<file path="config.mk">
export PLATFORM = asap7
export DESIGN_NAME = part_fifo16x4
export DESIGN_NICKNAME = d
export VERILOG_FILES = /design/src/rtl/part_fifo16x4.sv
export SDC_FILE = /design/constraint.sdc
export NUM_CORES = 1
export LEC_CHECK = 0
export ABC_CLOCK_PERIOD_IN_PS = 237
export BUFFER_PORTS_ARGS = -buffer_cell BUFx2_ASAP7_75t_R
export CAP_MARGIN = 0
export CORE_UTILIZATION = 40
export CORNER = TC
export DETAILED_ROUTE_END_ITERATION = 8
export PLACE_DENSITY = 0.67
export SLEW_MARGIN = 20
export SYNTH_ARGS = -nofsm -noshare
export SYNTH_HDL_FRONTEND = slang
export SYNTH_SLANG_ARGS = --single-unit
</file>
<file path="constraint.sdc">
# times in ps, capacitances in fF
create_clock -name CLK -period 237 [get_ports CLK]
set_clock_uncertainty 15 [all_clocks]
set_input_delay 23.7 -clock CLK [delete_from_list [all_inputs] [get_ports CLK]]
set_output_delay 23.7 -clock CLK [all_outputs]
set_load 1 [all_outputs]
</file>
<file path="src/rtl/part_fifo16x4.sv">
// Single-clock first-word-fall-through nibble FIFO (16x4) feeding a quad register stage.
// Define FIFO_HALF_FLAG_EN to add the registered HALF (COUNT >= DEPTH/2) output.
module part_fifo16x4 #(
  parameter int unsigned WIDTH = 4,
  parameter int unsigned DEPTH = 16,
  parameter int unsigned AW    = 4
) (
  input  logic             CLK,
  input  logic             RESET,
  input  logic [WIDTH-1:0] D,
  input  logic             SHIFT_IN,
  input  logic             SHIFT_OUT,
  output logic [WIDTH-1:0] Q,
  output logic             IR,
  output logic             OR,
`ifdef FIFO_HALF_FLAG_EN
  output logic             HALF,
`endif
  output logic [AW:0]      COUNT
);

  localparam logic [AW:0]   FullCount = (AW + 1)'(DEPTH);
  localparam logic [AW:0]   CntOne    = (AW + 1)'(1);
  localparam logic [AW-1:0] PtrOne    = AW'(1);

  logic [WIDTH-1:0] mem [DEPTH];
  logic [AW-1:0]    wptr_q, rptr_q;
  logic [AW:0]      count_q, count_d;
  logic             ir_q, or_q;
  logic             push, pop;

  // Requests are gated by the registered (pre-edge) flags.
  always_comb begin
    push    = SHIFT_IN && ir_q;
    pop     = SHIFT_OUT && or_q;
    count_d = count_q;
    if (push && !pop) begin
      count_d = count_q + CntOne;
    end else if (pop && !push) begin
      count_d = count_q - CntOne;
    end
  end

  always_ff @(posedge CLK) begin
    if (RESET) begin
      wptr_q  <= '0;
      rptr_q  <= '0;
      count_q <= '0;
      ir_q    <= 1'b1;
      or_q    <= 1'b0;
    end else begin
      if (push) begin
        wptr_q <= wptr_q + PtrOne;
      end
      if (pop) begin
        rptr_q <= rptr_q + PtrOne;
      end
      count_q <= count_d;
      ir_q    <= (count_d != FullCount);
      or_q    <= (count_d != '0);
    end
  end

  // Storage is deliberately left uncleared by reset.
  always_ff @(posedge CLK) begin
    if (push && !RESET) begin
      mem[wptr_q] <= D;
    end
  end

`ifdef FIFO_HALF_FLAG_EN
  localparam logic [AW:0] HalfCount = (AW + 1)'(DEPTH / 2);
  logic half_q;

  always_ff @(posedge CLK) begin
    if (RESET) begin
      half_q <= 1'b0;
    end else begin
      half_q <= (count_d >= HalfCount);
    end
  end

  assign HALF = half_q;
`endif

  assign Q     = or_q ? mem[rptr_q] : '0;
  assign IR    = ir_q;
  assign OR    = or_q;
  assign COUNT = count_q;

endmodule

</file>
Word-level counts from Yosys, hierarchy flattened
Memory sizes are Yosys's and may differ from the RTL's. A register that Yosys moved wholly into a read port is not among the register bits.
Index checks and enable logic that the tools add are counted.
{"block": "word_totals", "ff_bits": 15, "ramBits": 64, "in_bits": 8, "elab_cells": 27, "n_memories": 1}
{"name": "mem", "words": 16, "word_bits": 4, "rd": 1, "rd_clocked_by_memory_dff": 1, "write_ports": 1, "line": "26", "rtl": "logic [WIDTH-1:0] mem [DEPTH];"}
{"block": "classes", "n_addsub": 4, "eq_ne": 1, "n_mux": 7, "reduce_logical": 9}
{"op": "$mux W4", "n": 3}
{"op": "$mux W5", "n": 2}
{"op": "$add A4 B1 Y4 const B", "n": 2}
{"op": "$add A5 B1 Y5 const B", "n": 1}
{"op": "$logic_and A1 B1 Y1", "n": 5}
{"op": "$ne A5 B5 Y1 const B", "n": 1}
{"op": "$reduce_bool A5 Y1", "n": 1}
{"op": "$sub A5 B1 Y5 const B", "n": 1}
{"op": "$logic_not A1 Y1", "n": 3}
{"op": "$mux W1", "n": 2}

Depth between registers and ports, before layout
Gate-level depths: netlist of run 1.
{"block": "depth", "word_depth": 6, "ltp_mapped": 7}

Least setup slack after synthesis of run 1
OpenSTA, ideal clock, no wires.
{"block": "synth_timing", "path_kind": "reg2out", "startpoint": "register with a tool-made name", "endpoint": "output Q[2]", "t_arrival_ps": 214.4, "t_required_ps": 198.3, "setup_slack_ps": -16.1, "path_stages_with_launch": 7, "n_path_buf": 1, "cell_sequence": "DFFHQNx1 -> INVx1 -> BUFx2 -> AO21x1 -> AO22x1 -> AO221x1 -> OAI22x1"}
{"item": "end: declaration", "line": "13", "rtl": "output logic [WIDTH-1:0] Q,"}

==> impl_metrics.yaml, run 1 <==
sta:
  max_clock_freq_ghz: 2.92
  finalCritPeriodShare_pct: 145
  hold_viol_final: 0
  worst_slack_ps: -106
  worst_pin_slew_ps: 70.1
  setup_viol: 57
  slew_violations: 0
  finalCriticalPeriod_ps: 343
  rsz0062_at_grt: "yes"
  relSlewSlack_pct: 78.1
flow_run:
  cap_violations: 0
global_route:
  grt_pass1_wl_um: 1780
  grt_max_degree: 24
  grt_use_total_pct: 7.24
  grt_pass1_vias: 3636
  overflow: 0
die:
  core-area_sq_um: 138
  die_w_um: 13.9
  initial_core_util_pct: 41.2
  ioPinCount: 19
  row_count: 43
  die_height_um: 13.9
  die_area_sq_um: 194
setup_path:
  cp_common_cell: "BUFx3"
  critPathCaptureType: "output pin"
  critPathMaxFanout: 14
  crit_arrival_ps: 304
  critPathBufInv: 3
  path_cells: "INVx2 -> BUFx3 -> AO21x1 -> AO222x2 -> OAI22x1 -> BUFx3"
  crit_family: "buffers and inverters"
  cp_slowest_cell: "DFFHQNx1"
  start_kind: "register"
  cp.required_ps: 198
  path_class: "register to output pin"
  slowest_delay_ps: 69
detailed_routing:
  drc: 0
  vias: 3936
  via_per_inst: 6.73
  drtPass1Iterations: 3
  avgRoutedWirePerCell_um: 1.89
  drtIter0Drc: 72
  totalWireLength_um: 1110
  ant_nets: 0
clocking:
  cts_tree: "done"
  clock_latency_ps: 64
  htreeDepth: 3
  path_clk_slew_ps: 24
  root_buffer: "BUFx4"
  cts.sinks: 83
  cts_made_buffers: 9
  clockBufferDepth: 2
synth:
  synth-seq-cells: 83
  syn-instance-count: 424
  synth_nets: 432
  syn_avg_cell_area_sq_um: 0.134
  ys_seq_area_share_pct: 42.6
  synthArstFlopShare_pct: 0
  yosysUniqueCellTypes: 36
  synth_ff_type: "DFFHQNx1"
  yosysWarnings: 1
  synth_area_sq_um: 56.8
place:
  dp_hpwl_um: 806
  place.gp.congestion: 0.537
  port_buffers: 18
cells_and_area:
  antennaDiodeCount: 0
  nFillCells: 661
  area_growth_syn_to_layout_pct: 20.5
  layout.nets: 502
  drive_above_1_share_pct: 50.5
  utilization_pct: 49.6
power:
  irDropWorstVdd_v: 0.00568
  totalPowerFinal_mw: 1.09
  leakagePower_nw: 68.3
  p_per_area_nw_per_um2: 15900
run_status:
  violations: "setup timing"
  outcome: "finished with violations"
hold_path:
  hold_class: "input port to register"
==> registers in the layout (all words and copies together), names as in the netlist, named ones only <==
| register | count |
|---|---|
| rptr_q | 4 |
| COUNT | 5 |
| wptr_q | 4 |
| mem | 64 |
| OR | 1 |
| IR | 1 |
==> per-stage QoR <==
step | area [sq um] | worst slack (ps) | instances | hold slack, ps | TNS, ps
2_1_floorplan | 57.3 | -11.3 | 424 | 16.9 | -113
4_1_cts | 66.9 | -106 | 579 | 2.77 | -1021
5_1_grt | 68.5 | -118 | 585 | 2.30 | -1483
3_3_place_gp | 63.4 | -32.0 | 551 | 49.5 | -731
3_5_place_dp | 63.4 | -36.0 | 551 | 50.2 | -844
6_report | 68.5 | -106 | 585 | 5.40 | -1125
==> tightest hold or removal path, cell delays in order <==
cell and delay, ps:
BUFx2 15, BUFx2 21, NAND2x1 13, NAND2x1 10, AND3x1 17
==> cells in the mapped netlist (6+ instances only) <==
| cell type | n | area, sq um |
|---|---|---|
| DFFHQNx1 | 83 | 24.2 |
| BUFx2 | 12 | 0.875 |
| OA21x2 | 37 | 3.78 |
| OR3x1 | 6 | 0.525 |
| OR2x2 | 6 | 0.525 |
| INVx1 | 10 | 0.437 |
| NOR2x1 | 38 | 3.32 |
| AO21x2 | 17 | 1.74 |
| AND3x1 | 11 | 0.962 |
| BUFx3 | 10 | 0.875 |
| NAND2x1 | 48 | 4.20 |
| AND2x2 | 42 | 3.67 |
| AO21x1 | 49 | 4.29 |
==> cell usage in the layout (no fill, tap or decap), types with 5 or more instances in the layout <==
cell / instances
OR3x1: 5
AND2x2: 41
NOR2x1: 34
BUFx4: 9
AO21x2: 17
NAND2x2: 17
OA21x2: 37
BUFx2: 23
NOR2x2: 7
AO221x1: 5
DFFHQNx1: 83
INVx1: 8
AO21x1: 49
BUFx6f: 13
BUFx3: 50
XNOR2x2: 5
AND3x1: 11
NAND2x1: 31
==> layout make-up <==
class | count | area [sq um] | share of cell area [%]
multi-input combinational | 301 | 31.5 | 46.0
timing repair buffer | 84 | 7.84 | 11.5
tap | 86 | 2.51 | 3.66
clock buffer | 15 | 1.49 | 2.17
inverter | 15 | 0.875 | 1.28
sequential | 83 | 24.2 | 35.3
clock inverter | 1 | 0.0729 | 0.106
==> where the power goes <==
| group | switching, mW | internal [mW] |
|---|---|---|
| combinational | 0.123 | 0.187 |
| clock | 0.135 | 0.105 |
| sequential | 0.0441 | 0.494 |
==> routing by layer <==
metal | GRT usage [%] | up-vias | wire (um)
M4 | 2.73 | 16 | 83
M5 | 1.54 | 0 | 15
M2 | 16.8 | 2186 | 462
M3 | 14.2 | 148 | 545
M7 | 0 | - | 0
M1 | - | 1586 | -
M6 | 0 | 0 | 0
==> logic make-up (layout without fill, tap and decap cells) <==
logic type	count (synthesis)	in the layout	synth area share, %
compound gates	127	127	23.3
xor+xnor	7	7	1.98
buf+inv	40	115	5.23
flops	83	83	42.6
simple gates	167	167	26.9
==> timing repair <==
action	in CTS	in global routing
gates cloned	0	1
setup buffers	5	5
resized for setup	19	20
pin swaps	13	12
setup endpoints to repair	66	75
hold endpoints to repair	68	0
hold buffers	7	0
==> final timing paths <==
path | start | endpoint | slack [ps] | cells after the start
worst max register to register | IR | mem[8][2] | -20 | 6
worst min register to register | mem[0][0] | mem[0][0] | 50 | 2
worst min-delay path | SHIFT_OUT | rptr_q[0] | 5 | 5
worst max-delay path | register | Q[3] | -106 | 6
Power figures use the tool's default switching activity.
==> inputs of run 2 (changes only) <==
--- a/config.mk
+++ b/config.mk
@@ -12,6 +12,7 @@
 export CORNER = TC
 export DETAILED_ROUTE_END_ITERATION = 8
 export PLACE_DENSITY = 0.67
+export SETUP_SLACK_MARGIN = 15.0
 export SLEW_MARGIN = 20
 export SYNTH_ARGS = -nofsm -noshare
 export SYNTH_HDL_FRONTEND = slang
==> run 2 against run 1 <==
Net effect: the flow still finishes with violations (setup timing); clock-buffer cell count is 1 lower; register-to-register slack worse by 6 ps; die area stayed put; clock power is 12% higher; design area is 2.7% higher; via count is 0.81% lower; first-iteration DRC count is 17% higher; total power is 4.4% higher; critical path type unchanged.
==> impl_metrics.yaml, run 2 (synthesis results as in run 1) <==
run_status:
  outcome: "finished with violations"
  violations: "setup timing"
clocking:
  cts_made_buffers: 9
  root_buffer: "BUFx4"
  clockBufferDepth: 2
  cts.sinks: 83
  path_clk_slew_ps: 25
  clock_latency_ps: 64
  cts_tree: "done"
  htreeDepth: 3
power:
  pwr-share-seq_pct: 47.4
  comb_power_share_pct: 28.9
  p_per_area_nw_per_um2: 16200
  leakagePower_nw: 71.5
  irDropWorstVdd_v: 0.00452
  clkPwrFrac_pct: 23.8
  swShare_pct: 27.7
  power_switching_mw: 0.315
  internal_power_mw: 0.821
place:
  port_buffers: 18
  dp_hpwl_um: 772
  place_inst: 547
  place.gp.congestion: 0.539
  dpl_worst_slack_ps: -35.4
global_route:
  grt_busiest_layer: "M2"
  grt_util_m2_pct: 16.2
  grt_pass1_wl_um: 1780
  grt_max_degree: 24
  use_m4_pct: 2.75
  m3_usage_pct: 14.4
  grt_pass1_vias: 3712
  grt_use_total_pct: 7.18
  overflow: 0
sta:
  max_clock_freq_ghz: 2.95
  slew_violations: 0
  worst_slack_ps: -102
  hold_viol_final: 0
  relSlewSlack_pct: 77.7
  setup_viol: 79
  finalCritPeriodShare_pct: 143
  worst_pin_slew_ps: 71.3
  rsz0062_at_grt: "yes"
  finalCriticalPeriod_ps: 339
setup_path:
  path_class: "register to output pin"
  path_cells: "BUFx6f -> AND2x2 -> AO21x1 -> AO22x1 -> AO221x1 -> OAI22x1 -> BUFx2"
  slowest_delay_ps: 60
  critPathMaxFanout: 23
  crit_arrival_ps: 301
  cp.required_ps: 198
  rr_worst_depth: 5
  critPathCaptureType: "output pin"
  start_kind: "register"
  cp_slowest_cell: "DFFHQNx1"
cells_and_area:
  area_growth_syn_to_layout_pct: 23.8
  final_common_cell: "DFFHQNx1"
  final_cells: 589
  regMostFlops: "mem"
  layout.nets: 506
  drive_above_1_share_pct: 53.9
  largest_register_ffs: 64
  layout_common_cells: "83 x DFFHQNx1, 49 x AO21x1, 45 x BUFx3, 40 x AND2x2, 37 x OA21x2"
  antennaDiodeCount: 0
detailed_routing:
  via_per_inst: 6.63
  drtPass1Iterations: 4
  avgRoutedWirePerCell_um: 1.85
  drt-m2-wl_um: 448
  vias: 3904
  ant_nets: 0
  drtIter0Drc: 84
  drc: 0
  totalWireLength_um: 1090
  wl_m4_um: 74
  wl_m3_um: 547
die:
  die_w_um: 13.9
  die_area_sq_um: 194
  die_height_um: 13.9
  initial_core_util_pct: 41.2
  ioPinCount: 19
  core-area_sq_um: 138
  row_count: 43
hold_path:
  holdPathStages: 5
  hold_class: "input port to register"
flow_run:
  cap_violations: 0
run 2: changes by cell type in the layout (fill, tap and decap cells not counted), moves of 2 or more:
cell	change
NAND2x2	+7
INVx1	-4
NOR2x2	+4
NAND2x1	-7
BUFx6f	+6
INVx2	+4
BUFx10	+2
NOR2x1	-4
BUFx3	-5
run 2: per-stage QoR:
step | util, % | total power, mW | hold WS, ps | area, sq um | setup TNS, ps
after floorplan | - | 0.772 | 16.9 | 57.7 | -171
after global placement | 46.0 | 0.834 | 37.4 | 63.5 | -665
after detailed placement | 46.0 | 0.836 | 37.6 | 63.5 | -708
after CTS | 49.4 | 1.12 | 1.74 | 68.2 | -1323
after global routing | 51.0 | 1.17 | 4.45 | 70.3 | -1792
final | 51.0 | 1.14 | 5.01 | 70.3 | -1390
run 2: area by class of cell:
| type | instances | area (sq um) |
|---|---|---|
| fillers | 656 | 67.6 |
| multi-input cells | 301 | 32.2 |
| flip-flops and latches | 83 | 24.2 |
| repair buffers | 88 | 8.69 |
| well taps | 86 | 2.51 |
| clock buffers | 14 | 1.63 |
| inverters | 15 | 0.933 |
| clock inverters | 2 | 0.175 |
run 2: routing by layer:
metal / vias to the layer above / part of all wire, %
M5: 0 / 1.7
M3: 142 / 50
M1: 1594 / -
M6: 0 / 0
M7: - / 0
M4: 17 / 6.8
M2: 2151 / 41
run 2: repair_timing:
| item | CTS | global route |
|---|---|---|
| hold buffers | 8 | 0 |
| resized for setup | 28 | 28 |
| setup buffers | 11 | 6 |
| gates cloned | 1 | 0 |
| pin swaps | 14 | 14 |
| setup endpoints to repair | 84 | 89 |
| endpoints found under the hold margin | 67 | 0 |
run 2: power groups by stage:
stage	Combinational (mW)	Sequential, mW	Clock (mW)
final	0.328	0.538	0.270
after global routing	0.344	0.542	0.284
after CTS	0.314	0.533	0.273
after detailed placement	0.286	0.550	0
after global placement	0.283	0.551	0
after floorplan	0.227	0.546	0
run 2: path summary, 6_finish.rpt:
check	slack, ps	from	end
worst min-delay path	5	SHIFT_OUT	rptr_q[0]
worst max-delay path	-102	register	Q[3]
worst min register to register	50	mem[12][0]	mem[12][0]
worst max register to register	-26	IR	mem[15][3]
run 2: worst max-delay path, delay by kind of cell, from the launching register on:
| kind | cells | cell delay, ps |
|---|---|---|
| AOI/OAI and AO/OA | 4 | 93 |
| DFF | 1 | 60 |
| buffers and inverters | 2 | 52 |
| and+or+nand+nor | 1 | 26 |
==> inputs of run 3 (changes only) <==
--- a/config.mk
+++ b/config.mk
@@ -10,6 +10,7 @@
 export CAP_MARGIN = 0
 export CORE_UTILIZATION = 40
 export CORNER = TC
+export CTS_BUF_LIST = BUFx16f_ASAP7_75t_R
 export DETAILED_ROUTE_END_ITERATION = 8
 export PLACE_DENSITY = 0.67
 export SETUP_SLACK_MARGIN = 15.0
==> run 3 against run 2 <==
Net effect: the run still ends with setup timing unresolved; flip-flop and latch count is the same; fmax grew 4.2%; total power grew 15%; die area is the same; critical path type unchanged; combinational power shrank 5%; clock power grew 64%; via count shrank 0.51%; critical path depth is the same; cell count shrank 2.0%; sequential power grew 2%; utilization is essentially flat.
==> impl_metrics.yaml, run 3 (synthesis results as in run 1) <==
setup_path:
  critPathBufInv: 2
  critPathMaxFanout: 6
  slowest_delay_ps: 73
  cp_slowest_cell: "DFFHQNx2"
  path_class: "register to output pin"
  crit_family: "compound AO/OA/AOI/OAI gates"
  cp.required_ps: 198
  start_kind: "register"
  cp.depth: 7
  crit_arrival_ps: 287
  critPathCaptureType: "output pin"
  rr_worst_depth: 5
  path_cells: "BUFx6f -> AND2x2 -> AO21x1 -> AO22x1 -> AO221x1 -> OAI22x1 -> BUFx3"
cells_and_area:
  register_area_sq_um: 24.2
  antennaDiodeCount: 0
  nFillCells: 656
  drive_above_1_share_pct: 51.1
  layout_common_cells: "82 x DFFHQNx1, 49 x AO21x1, 45 x BUFx3, 38 x AND2x2, 37 x OA21x2"
  largest_register_ffs: 64
  regMostFlops: "mem"
  layout.nets: 494
  multiInputGateArea_sq_um: 32.1
  area_growth_syn_to_layout_pct: 23.7
  final_common_cell: "DFFHQNx1"
detailed_routing:
  avgRoutedWirePerCell_um: 1.88
  via_per_inst: 6.73
  vias: 3884
  totalWireLength_um: 1080
  wl_m3_um: 542
  wl_m4_um: 81
  drtIter0Drc: 65
  ant_nets: 0
  drc: 0
  drt-m2-wl_um: 440
  drtPass1Iterations: 4
sta:
  slew_violations: 0
  max_clock_freq_ghz: 3.07
  holdWs_ps: 2.23
  hold_viol_final: 0
  setup_viol: 63
  rsz0062_at_grt: "yes"
  finalCriticalPeriod_ps: 326
  relSlewSlack_pct: 77.9
  worst_pin_slew_ps: 70.8
  finalCritPeriodShare_pct: 137
  worst_slack_ps: -88.9
hold_path:
  holdPathStages: 3
  hold_class: "input port to register"
global_route:
  grt_pass1_wl_um: 1780
  overflow: 0
  grt_use_total_pct: 7.25
  grt_max_degree: 17
  grt_pass1_vias: 3713
clocking:
  htreeDepth: 3
  cts.sinks: 83
  cts_tree: "done"
  root_buffer: "BUFx16f"
  cts_made_buffers: 9
  clock_latency_ps: 48
  clockBufferDepth: 2
  path_clk_slew_ps: 11
die:
  row_count: 43
  ioPinCount: 19
  die_w_um: 13.9
  die_area_sq_um: 194
  die_height_um: 13.9
  core-area_sq_um: 138
  initial_core_util_pct: 41.2
flow_run:
  cap_violations: 0
power:
  leakagePower_nw: 71.8
  irDropWorstVdd_v: 0.00651
  totalPowerFinal_mw: 1.30
  p_per_area_nw_per_um2: 18500
place:
  port_buffers: 18
  dp_hpwl_um: 772
  place.gp.congestion: 0.539
run_status:
  outcome: "finished with violations"
  violations: "setup timing"
## run 3: changes by cell type in the layout (fill, tap and decap cells not counted), sizes merged
cell / previous run / this run
BUF: 102 / 85
INV: 17 / 22
## run 3: routing by layer
metal	track usage [%]	vias up	part of all wire (%)
M3	14.5	158	50
M2	16.2	2132	41
M4	2.79	23	7.5
M1	-	1571	-
M5	1.88	0	1.8
M6	0	0	0
M7	0	-	0
## run 3: worst reg2reg max path, stage delays in order, from the launching register on
cell and delay [ps]:
DFFHQNx1 51, BUFx6f 26, OR5x2 75, NOR3x2 36, NOR2x1 18, AO21x2 26
## run 3: per-stage QoR
stage / cell area, sq um / setup TNS [ps] / std cells / utilization (%) / worst slack, ps
after floorplan: 57.7 / -171 / 424 / - / -11.3
after global placement: 63.5 / -665 / 547 / 46.0 / -32.2
after detailed placement: 63.5 / -708 / 547 / 46.0 / -35.4
after CTS: 68.7 / -836 / 574 / 49.8 / -89.2
after global routing: 70.3 / -1294 / 577 / 51.0 / -97.0
final: 70.3 / -948 / 577 / 51.0 / -88.9
## run 3: layout make-up
| class | count | share of cell area [%] |
|---|---|---|
| clock buffer | 9 | 4.11 |
| clock inverter | 7 | 0.643 |
| inverter | 15 | 1.24 |
| multi-input combinational | 301 | 45.6 |
| sequential | 83 | 34.5 |
| tap | 86 | 3.57 |
| timing repair buffer | 76 | 10.4 |
## run 3: what timing repair did
| item | 4_1_cts | 5_1_grt |
|---|---|---|
| hold buffers | 1 | 0 |
| endpoints found under the hold margin | 1 | 0 |
| gates resized for setup | 21 | 24 |
| setup buffers | 8 | 3 |
| cloned | 2 | 0 |
| pin swaps | 11 | 13 |
| setup endpoints to repair | 79 | 83 |
## run 3: worst paths after layout
path | from | endpoint | slack (ps)
max reg2reg | IR | mem[7][1] | -18
min | RESET | wptr_q[2] | 2
max | register | Q[0] | -89
min reg2reg | mem[8][0] | mem[8][0] | 51
## run 3: report_power, final
| group | switching, mW | leakage, nW | internal (mW) |
|---|---|---|---|
| registers | 0.0463 | 18.4 | 0.501 |
| logic | 0.123 | 48.3 | 0.188 |
| clock network | 0.174 | 5.04 | 0.269 |
